## src/rtl/alu_cmd_sequencer_pkg.sv

```systemverilog
// ---------------------------------------------------------------------------
// alu_cmd_sequencer_pkg : shared types and widths for the ALU command sequencer
// Revision 1.0
// ---------------------------------------------------------------------------
`default_nettype none

package alu_cmd_sequencer_pkg;

  localparam int OP_W   = 5;
  localparam int DATA_W = 16;

  typedef enum logic [1:0] {
    IDLE     = 2'd0,
    ISSUE    = 2'd1,
    CLEAR    = 2'd2,
    COMPLETE = 2'd3
  } state_t;

  typedef struct packed {
    logic              clear;
    logic [OP_W-1:0]   cmd;
    logic [DATA_W-1:0] a;
    logic [DATA_W-1:0] b;
  } op_entry_t;

endpackage

`default_nettype wire

```

## src/rtl/op_fifo.sv

```systemverilog
// ---------------------------------------------------------------------------
// op_fifo : power-of-two operation FIFO with occupancy counter and full/empty
// Revision 1.0
// ---------------------------------------------------------------------------
`default_nettype none

module op_fifo
  import alu_cmd_sequencer_pkg::*;
#(
  parameter int DEPTH = 4
) (
  input  logic                   clk,
  input  logic                   rst,
  input  logic                   push,
  input  op_entry_t              push_data,
  input  logic                   pop,
  output op_entry_t              head,
  output logic                   full,
  output logic                   empty,
  output logic [$clog2(DEPTH):0] count
);

  localparam int PTR_W = $clog2(DEPTH);
  localparam int CNT_W = PTR_W + 1;
  localparam logic [CNT_W-1:0] FULL_COUNT = CNT_W'(DEPTH);

  op_entry_t        mem [DEPTH];
  logic [PTR_W-1:0] wr_ptr;
  logic [PTR_W-1:0] rd_ptr;
  logic             do_push;
  logic             do_pop;

  assign full    = (count == FULL_COUNT);
  assign empty   = (count == '0);
  assign do_push = push && !full;
  assign do_pop  = pop && !empty;
  assign head    = mem[rd_ptr];

  // Storage needs no reset: occupancy alone decides what is valid.
  always_ff @(posedge clk) begin
    if (do_push) begin
      mem[wr_ptr] <= push_data;
    end
  end

  // Pointers wrap naturally because DEPTH is a power of two.
  always_ff @(posedge clk) begin
    if (rst) begin
      wr_ptr <= '0;
      rd_ptr <= '0;
      count  <= '0;
    end else begin
      if (do_push) begin
        wr_ptr <= wr_ptr + PTR_W'(1);
      end
      if (do_pop) begin
        rd_ptr <= rd_ptr + PTR_W'(1);
      end
      case ({do_push, do_pop})
        2'b10:   count <= count + CNT_W'(1);
        2'b01:   count <= count - CNT_W'(1);
        default: count <= count;
      endcase
    end
  end

endmodule

`default_nettype wire

```

## src/rtl/alu_cmd_sequencer.sv

```systemverilog
// ---------------------------------------------------------------------------
// alu_cmd_sequencer : queues ALU operations and replays each on the ALU port
// Revision 1.0
// ---------------------------------------------------------------------------
`default_nettype none

module alu_cmd_sequencer
  import alu_cmd_sequencer_pkg::*;
#(
  parameter int DEPTH = 4,
  parameter int HOLD  = 2
) (
  input  logic                   clk,
  input  logic                   rst,
  input  logic                   in_valid,
  output logic                   in_ready,
  input  logic                   in_clear,
  input  logic [OP_W-1:0]        in_cmd,
  input  logic [DATA_W-1:0]      in_a,
  input  logic [DATA_W-1:0]      in_b,
  output logic [OP_W-1:0]        alu_cmd,
  output logic [DATA_W-1:0]      alu_a,
  output logic [DATA_W-1:0]      alu_b,
  output logic                   alu_noop,
  output logic                   alu_rst,
  output logic                   done,
  output logic                   busy,
  output logic [$clog2(DEPTH):0] count
);

  localparam int HOLD_W = (HOLD > 1) ? $clog2(HOLD) : 1;
  localparam logic [HOLD_W-1:0] HOLD_LAST = HOLD_W'(HOLD - 1);

  state_t            state;
  state_t            state_nxt;
  logic [HOLD_W-1:0] hold_cnt;
  logic [OP_W-1:0]   cur_cmd;
  logic [DATA_W-1:0] cur_a;
  logic [DATA_W-1:0] cur_b;
  logic              fifo_pop;
  logic              fifo_full;
  logic              fifo_empty;
  op_entry_t         fifo_head;
  op_entry_t         push_entry;

  assign push_entry = '{clear: in_clear, cmd: in_cmd, a: in_a, b: in_b};
  assign in_ready   = !fifo_full;
  assign busy       = (state != IDLE) || !fifo_empty;

  op_fifo #(
    .DEPTH (DEPTH)
  ) u_op_fifo (
    .clk       (clk),
    .rst       (rst),
    .push      (in_valid),
    .push_data (push_entry),
    .pop       (fifo_pop),
    .head      (fifo_head),
    .full      (fifo_full),
    .empty     (fifo_empty),
    .count     (count)
  );

  always_ff @(posedge clk) begin
    if (rst) begin
      state    <= IDLE;
      hold_cnt <= '0;
      cur_cmd  <= '0;
      cur_a    <= '0;
      cur_b    <= '0;
    end else begin
      state <= state_nxt;
      if (fifo_pop) begin
        cur_cmd  <= fifo_head.cmd;
        cur_a    <= fifo_head.a;
        cur_b    <= fifo_head.b;
        hold_cnt <= '0;
      end else if (state == ISSUE) begin
        hold_cnt <= hold_cnt + HOLD_W'(1);
      end
    end
  end

  // Operands are driven only in ISSUE; every other state presents zeros.
  always_comb begin
    state_nxt = state;
    fifo_pop  = 1'b0;
    alu_noop  = 1'b1;
    alu_rst   = 1'b0;
    alu_cmd   = '0;
    alu_a     = '0;
    alu_b     = '0;
    done      = 1'b0;
    case (state)
      IDLE: begin
        if (!fifo_empty) begin
          fifo_pop  = 1'b1;
          state_nxt = fifo_head.clear ? CLEAR : ISSUE;
        end
      end
      ISSUE: begin
        alu_noop = 1'b0;
        alu_cmd  = cur_cmd;
        alu_a    = cur_a;
        alu_b    = cur_b;
        if (hold_cnt == HOLD_LAST) begin
          state_nxt = COMPLETE;
        end
      end
      CLEAR: begin
        alu_noop  = 1'b0;
        alu_rst   = 1'b1;
        state_nxt = COMPLETE;
      end
      COMPLETE: begin
        done      = 1'b1;
        state_nxt = IDLE;
      end
      default: state_nxt = IDLE;
    endcase
  end

endmodule

`default_nettype wire

```

## config.mk

```make
export PLATFORM = ihp-sg13g2
export DESIGN_NAME = alu_cmd_sequencer
export DESIGN_NICKNAME = d
export VERILOG_FILES = /design/src/rtl/alu_cmd_sequencer_pkg.sv /design/src/rtl/op_fifo.sv /design/src/rtl/alu_cmd_sequencer.sv
export SDC_FILE = /design/constraint.sdc
export NUM_CORES = 1
export LEC_CHECK = 0
export ABC_AREA = 1
export BUFFER_PORTS_ARGS = -buffer_cell sg13g2_buf_2
export CELL_PAD_IN_SITES_DETAIL_PLACEMENT = 0
export CELL_PAD_IN_SITES_GLOBAL_PLACEMENT = 1
export CORE_UTILIZATION = 45
export CTS_CLUSTER_SIZE = 6
export DETAILED_ROUTE_END_ITERATION = 8
export GPL_ROUTABILITY_DRIVEN = 0
export PLACE_DENSITY_LB_ADDON = 0.1
export SETUP_SLACK_MARGIN = 0.2
export SLEW_MARGIN = 15
export SYNTH_ARGS = -nofsm -noshare
export SYNTH_HDL_FRONTEND = slang
export SYNTH_SLANG_ARGS = --single-unit
export TNS_END_PERCENT = 5
```

## constraint.sdc

```tcl
create_clock -name clk -period 3.39 [get_ports clk]
set_clock_uncertainty 0.1 [all_clocks]
set_input_delay 0.5085 -clock clk [delete_from_list [all_inputs] [get_ports clk]]
set_output_delay 0.5085 -clock clk [all_outputs]
set_load 0.03 [all_outputs]
```

==> After elaboration in Yosys (flattened, before gate mapping) <==
Memory sizes are Yosys's and may differ from the RTL's. A register that Yosys moved wholly into a read port is not among the register bits.
Index checks and enable logic that the tools add are counted.
{ "word_totals": {"ff_bits": 47, "ramBits": 152, "wordCells": 51, "mem_count": 1} }
{ "mem_list": {"columns": ["name", "words", "width", "read_ports", "rd_ports_with_merged_regs", "write_ports", "line", "rtl"], "rows": [
  ["u_op_fifo.mem", 4, 38, 1, 1, 1, "op_fifo.sv:27", "op_entry_t mem [DEPTH];"]
]} }
{ "classes": {"addsub": 5, "n_eq_ne": 8, "mux": 17, "n_reduce_logical": 12} }
{ "ops": {"columns": ["op", "count"], "rows": [
  ["$mux W16", 2],
  ["$mux W2", 5],
  ["$pmux W2 S4", 1],
  ["$mux W1", 7],
  ["$eq A2 B2 Y1 const B", 3],
  ["$pmux W3 S2", 1],
  ["$mux W5", 1],
  ["$add A2 B1 Y2 const B", 2],
  ["$eq A2 B1 Y1 const B", 2],
  ["$ne A2 B2 Y1 const B", 2],
  ["$reduce_bool A2 Y1", 2],
  ["$reduce_or A2 Y1", 2],
  ["$add A3 B1 Y3 const B", 1],
  ["$eq A3 B3 Y1 const B", 1],
  ["$logic_not A3 Y1", 1],
  ["$sub A3 B1 Y3 const B", 1],
  ["$logic_and A1 B1 Y1", 2],
  ["$logic_not A1 Y1", 2],
  ["$logic_not A2 Y1", 1],
  ["$reduce_and A2 Y1", 1],
  ["$add A1 B1 Y1 const B", 1],
  ["$logic_or A1 B1 Y1", 1]
]} }

==> Logic depth before layout (Yosys ltp) <==
{ "logic_depth": {"depth_word": 6, "mapped_depth": 9} }

==> By module <==
A second synthesis with hierarchy kept.
{ "hier_totals": {"cells_unflattened": 1152, "hier_area_um2": 17683.5} }
{ "modules_own_cells": {"columns": ["mod", "instances", "cells_per_inst", "area_each_um2"], "rows": [
  ["op_fifo", 1, 806, 13425.1],
  ["alu_cmd_sequencer", 1, 346, 4258.4]
]} }

==> Worst setup path before layout <==
Ideal clock, no wire load.
{ "synth_path": {"kind": "reg2out", "start": "reg state[0]", "end": "out alu_a[0]", "arrival_time_ns": 0.895, "slack_ns": 1.887, "stages_incl_launch_ff": 7, "path_buffers": 2, "path_cell_list": "dfrbpq_1 > inv_1 > nor2_1 > inv_1 > buf_1 > buf_1 > nor2b_1"} }
{ "synth_via": {"elab_chain_cells": 2} }
{ "synth_lines": {"columns": ["element", "line", "rtl"], "rows": [
  ["start, declared", "alu_cmd_sequencer.sv:34", "state_t state;"],
  ["start signal, assigned", "alu_cmd_sequencer.sv:72", "state <= state_nxt;"],
  ["$eq A2 B1 Y1", "alu_cmd_sequencer.sv:94", "case (state)"],
  ["$mux W16", "alu_cmd_sequencer.sv:94", null],
  ["end, declared", "alu_cmd_sequencer.sv:22", "output logic [DATA_W-1:0] alu_a,"]
]} }
No other way between the ends.

==> Worst setup path after layout <==
{ "layout_path": {"start": "reg state[0]", "end": "out alu_a[5]"} }
The elaborated chain is that of the path after synthesis.

==> results.json <==
{
  "run_status": "completed",
  "postCtsHoldBufs": 0,
  "slowest_delay_ns": 0.21,
  "die_h_um": 229,
  "fmax_mhz": 460,
  "port_buffers": 85,
  "drc": 0,
  "numCtsBuffers": 43,
  "diodes": 0,
  "hpwl_mm": 22.6,
  "crit_arrival_ns": 1.57,
  "syn_avg_cell_area_um2": 17.1,
  "syn_to_final_growth_pct": 24.5,
  "cap_violations": 0,
  "wirelength_mm": 29.4,
  "rows": 51,
  "fanout_violations": 0,
  "core_area_mm2": 0.0374,
  "viasPerCell": 5.25,
  "place_area_mm2": 0.0191,
  "die_area_mm2": 0.0526,
  "wire_per_inst_um": 21.7,
  "synth_top_area_cell": "dfrbpq_1",
  "p_total_mw": 9.12,
  "die_w_um": 229,
  "synthFlopType": "dfrbpq_1",
  "fin_cells": 1355,
  "hold_class": "reg -> reg",
  "ys_top_cells_by_area": "dfrbpq_1, o21ai_1, nand2_1",
  "rsz0062_at_grt": "no",
  "syn-instance-count": 994,
  "clk_pin_slew_ns": 0.02,
  "yosysTopAreaCellShare": 0.579,
  "ys_seq_elements": 201,
  "yosysMostFrequentCell": "dfrbpq_1",
  "grt_pass1_wl_mm": 46.7,
  "clock_latency_ns": 0.30,
  "peakVddDrop_v": 0.00568,
  "fin_crit_ns": 2.17,
  "start_kind": "flip-flop",
  "cts-root-buf": "buf_8",
  "drt_iter0_markers": 306,
  "ant_nets": 0,
  "hold_viol_final": 0,
  "cp-end-kind": "output pin",
  "slew_headroom": 0.885,
  "fin_nets": 1391,
  "start_util": 0.455,
  "nFillCells": 2080,
  "post-route-period-util": 0.641,
  "antenna_found_initial": 0,
  "ys_types": 24,
  "setup_tns_ns": 0,
  "final_util": 0.566,
  "worstMarginPinSlew_ns": 0.289,
  "worst_path_max_delay_cell": "dfrbpq_1",
  "p_leak_nw": 1130,
  "cts-htree-levels": 3,
  "final_area_mm2": 0.0212,
  "worstPathRequired_ns": 2.78,
  "synth_area_mm2": 0.0170,
  "cts_tree": "done",
  "drive_gt1_frac": 0.106,
  "taps": 0,
  "placed_cells": 1305,
  "worst_path_most_repeated_cell": "buf_1",
  "vias": 7112,
  "finalSetupViolations": 0,
  "seq_area_frac_synth": 0.579,
  "grt-ovfl-total": 0,
  "first_global_vias": 7445,
  "power_density_mw_per_mm2": 431,
  "path_cells": "inv_1, nor2_1, inv_1, buf_1, buf_1, buf_1, nor2b_1, buf_2",
  "cts_sinks": 201,
  "post-cts-setup-buffers": 0,
  "cp_max_fo": 8,
  "ys_warn_count": 1,
  "grt_max_degree": 9,
  "drt_pre_antenna_iters": 4,
  "pin_count": 86,
  "finalMaxSlewViolations": 0,
  "cts_resized": 0,
  "ctsLongestPathBuffers": 3,
  "synth_commonest_cells": "dfrbpq_1, o21ai_1, nand2_1",
  "track_usage": 0.0749,
  "path_class": "reg -> out"
}
flip-flops by register name (all words and copies together) (netlist names), named ones only:
register and flops:
u_op_fifo.mem 152, cur_a 16, cur_b 16, cur_cmd 5, u_op_fifo.count 3, state 2
u_op_fifo.rd_ptr 2, u_op_fifo.wr_ptr 2, hold_cnt 1
path summary, 6_finish.rpt:
path                                          start              endpoint  slack (ns)  depth (start not counted)
worst max-delay path                       state[0]              alu_a[5]        1.22                          8
worst min-delay path            u_op_fifo.mem[3][9]   u_op_fifo.mem[3][9]        0.18                          2
worst max register to register   u_op_fifo.count[0]  u_op_fifo.mem[3][27]        1.61                         11
worst min register to register  u_op_fifo.mem[3][9]   u_op_fifo.mem[3][9]        0.18                          2
cells in the final DEF, fill, tap and decap left out:
cell type	n
nand2b_1	38
buf_2	85
nand3_1	5
nand2_1	171
buf_8	10
a21oi_1	79
o21ai_1	192
inv_2	1
inv_1	89
nor2b_1	40
a22oi_1	37
and2_1	3
and3_1	1
nand2_2	3
mux2_1	37
nor2_1	11
tiehi	201
nor2_2	3
xnor2_1	2
nor3_1	6
a21oi_2	2
buf_1	98
dfrbpq_1	201
buf_16	40
cell families after synthesis:
logic type,synth area share
AND/OR/NAND/NOR,0.131
flip-flops,0.579
XOR/XNOR,0.00171
buffers and inverters,0.0776
multiplexers,0.0395
other,0.000427
AO/OA/AOI/OAI,0.170
stage by stage:
stage | setup slack, ns | hold WS (ns)
after floorplan | 1.89 | 0.165
after global placement | 1.51 | 0.175
after detailed placement | 1.44 | 0.179
after CTS | 1.14 | 0.186
after global routing | 0.995 | 0.193
final | 1.22 | 0.183
power by group:
group | internal (mW) | switching (mW) | total (mW)
combinational | 0.778 | 1.07 | 1.85
clock | 1.92 | 0.803 | 2.72
sequential | 4.29 | 0.259 | 4.55
total | 6.99 | 2.13 | 9.12
per-layer routing:
metal   wire length (µm)  up-vias  share of wire  track usage
Metal2             16200     3101           0.55        0.180
Metal5                 7        -        0.00024            0
Metal1                 -     3971              -            -
Metal4               162        2         0.0055            0
Metal3             13100       38           0.45        0.125
layout make-up:
| class | instances | area (µm²) | area share |
|---|---|---|---|
| sequential | 201 | 9850 | 0.465 |
| multi-input combinational | 630 | 5820 | 0.275 |
| clock buffer | 50 | 2050 | 0.0969 |
| timing repair buffer | 183 | 1480 | 0.0701 |
| tie | 201 | 1460 | 0.0690 |
| inverter | 90 | 492 | 0.0232 |
critical path, delay by kind of cell (launching register included):
family | cells | cell delay, ns
buffers and inverters | 6 | 0.84
DFF | 1 | 0.21
and+or+nand+nor | 2 | 0.21
No activity file was read; power rests on OpenSTA's default activity.
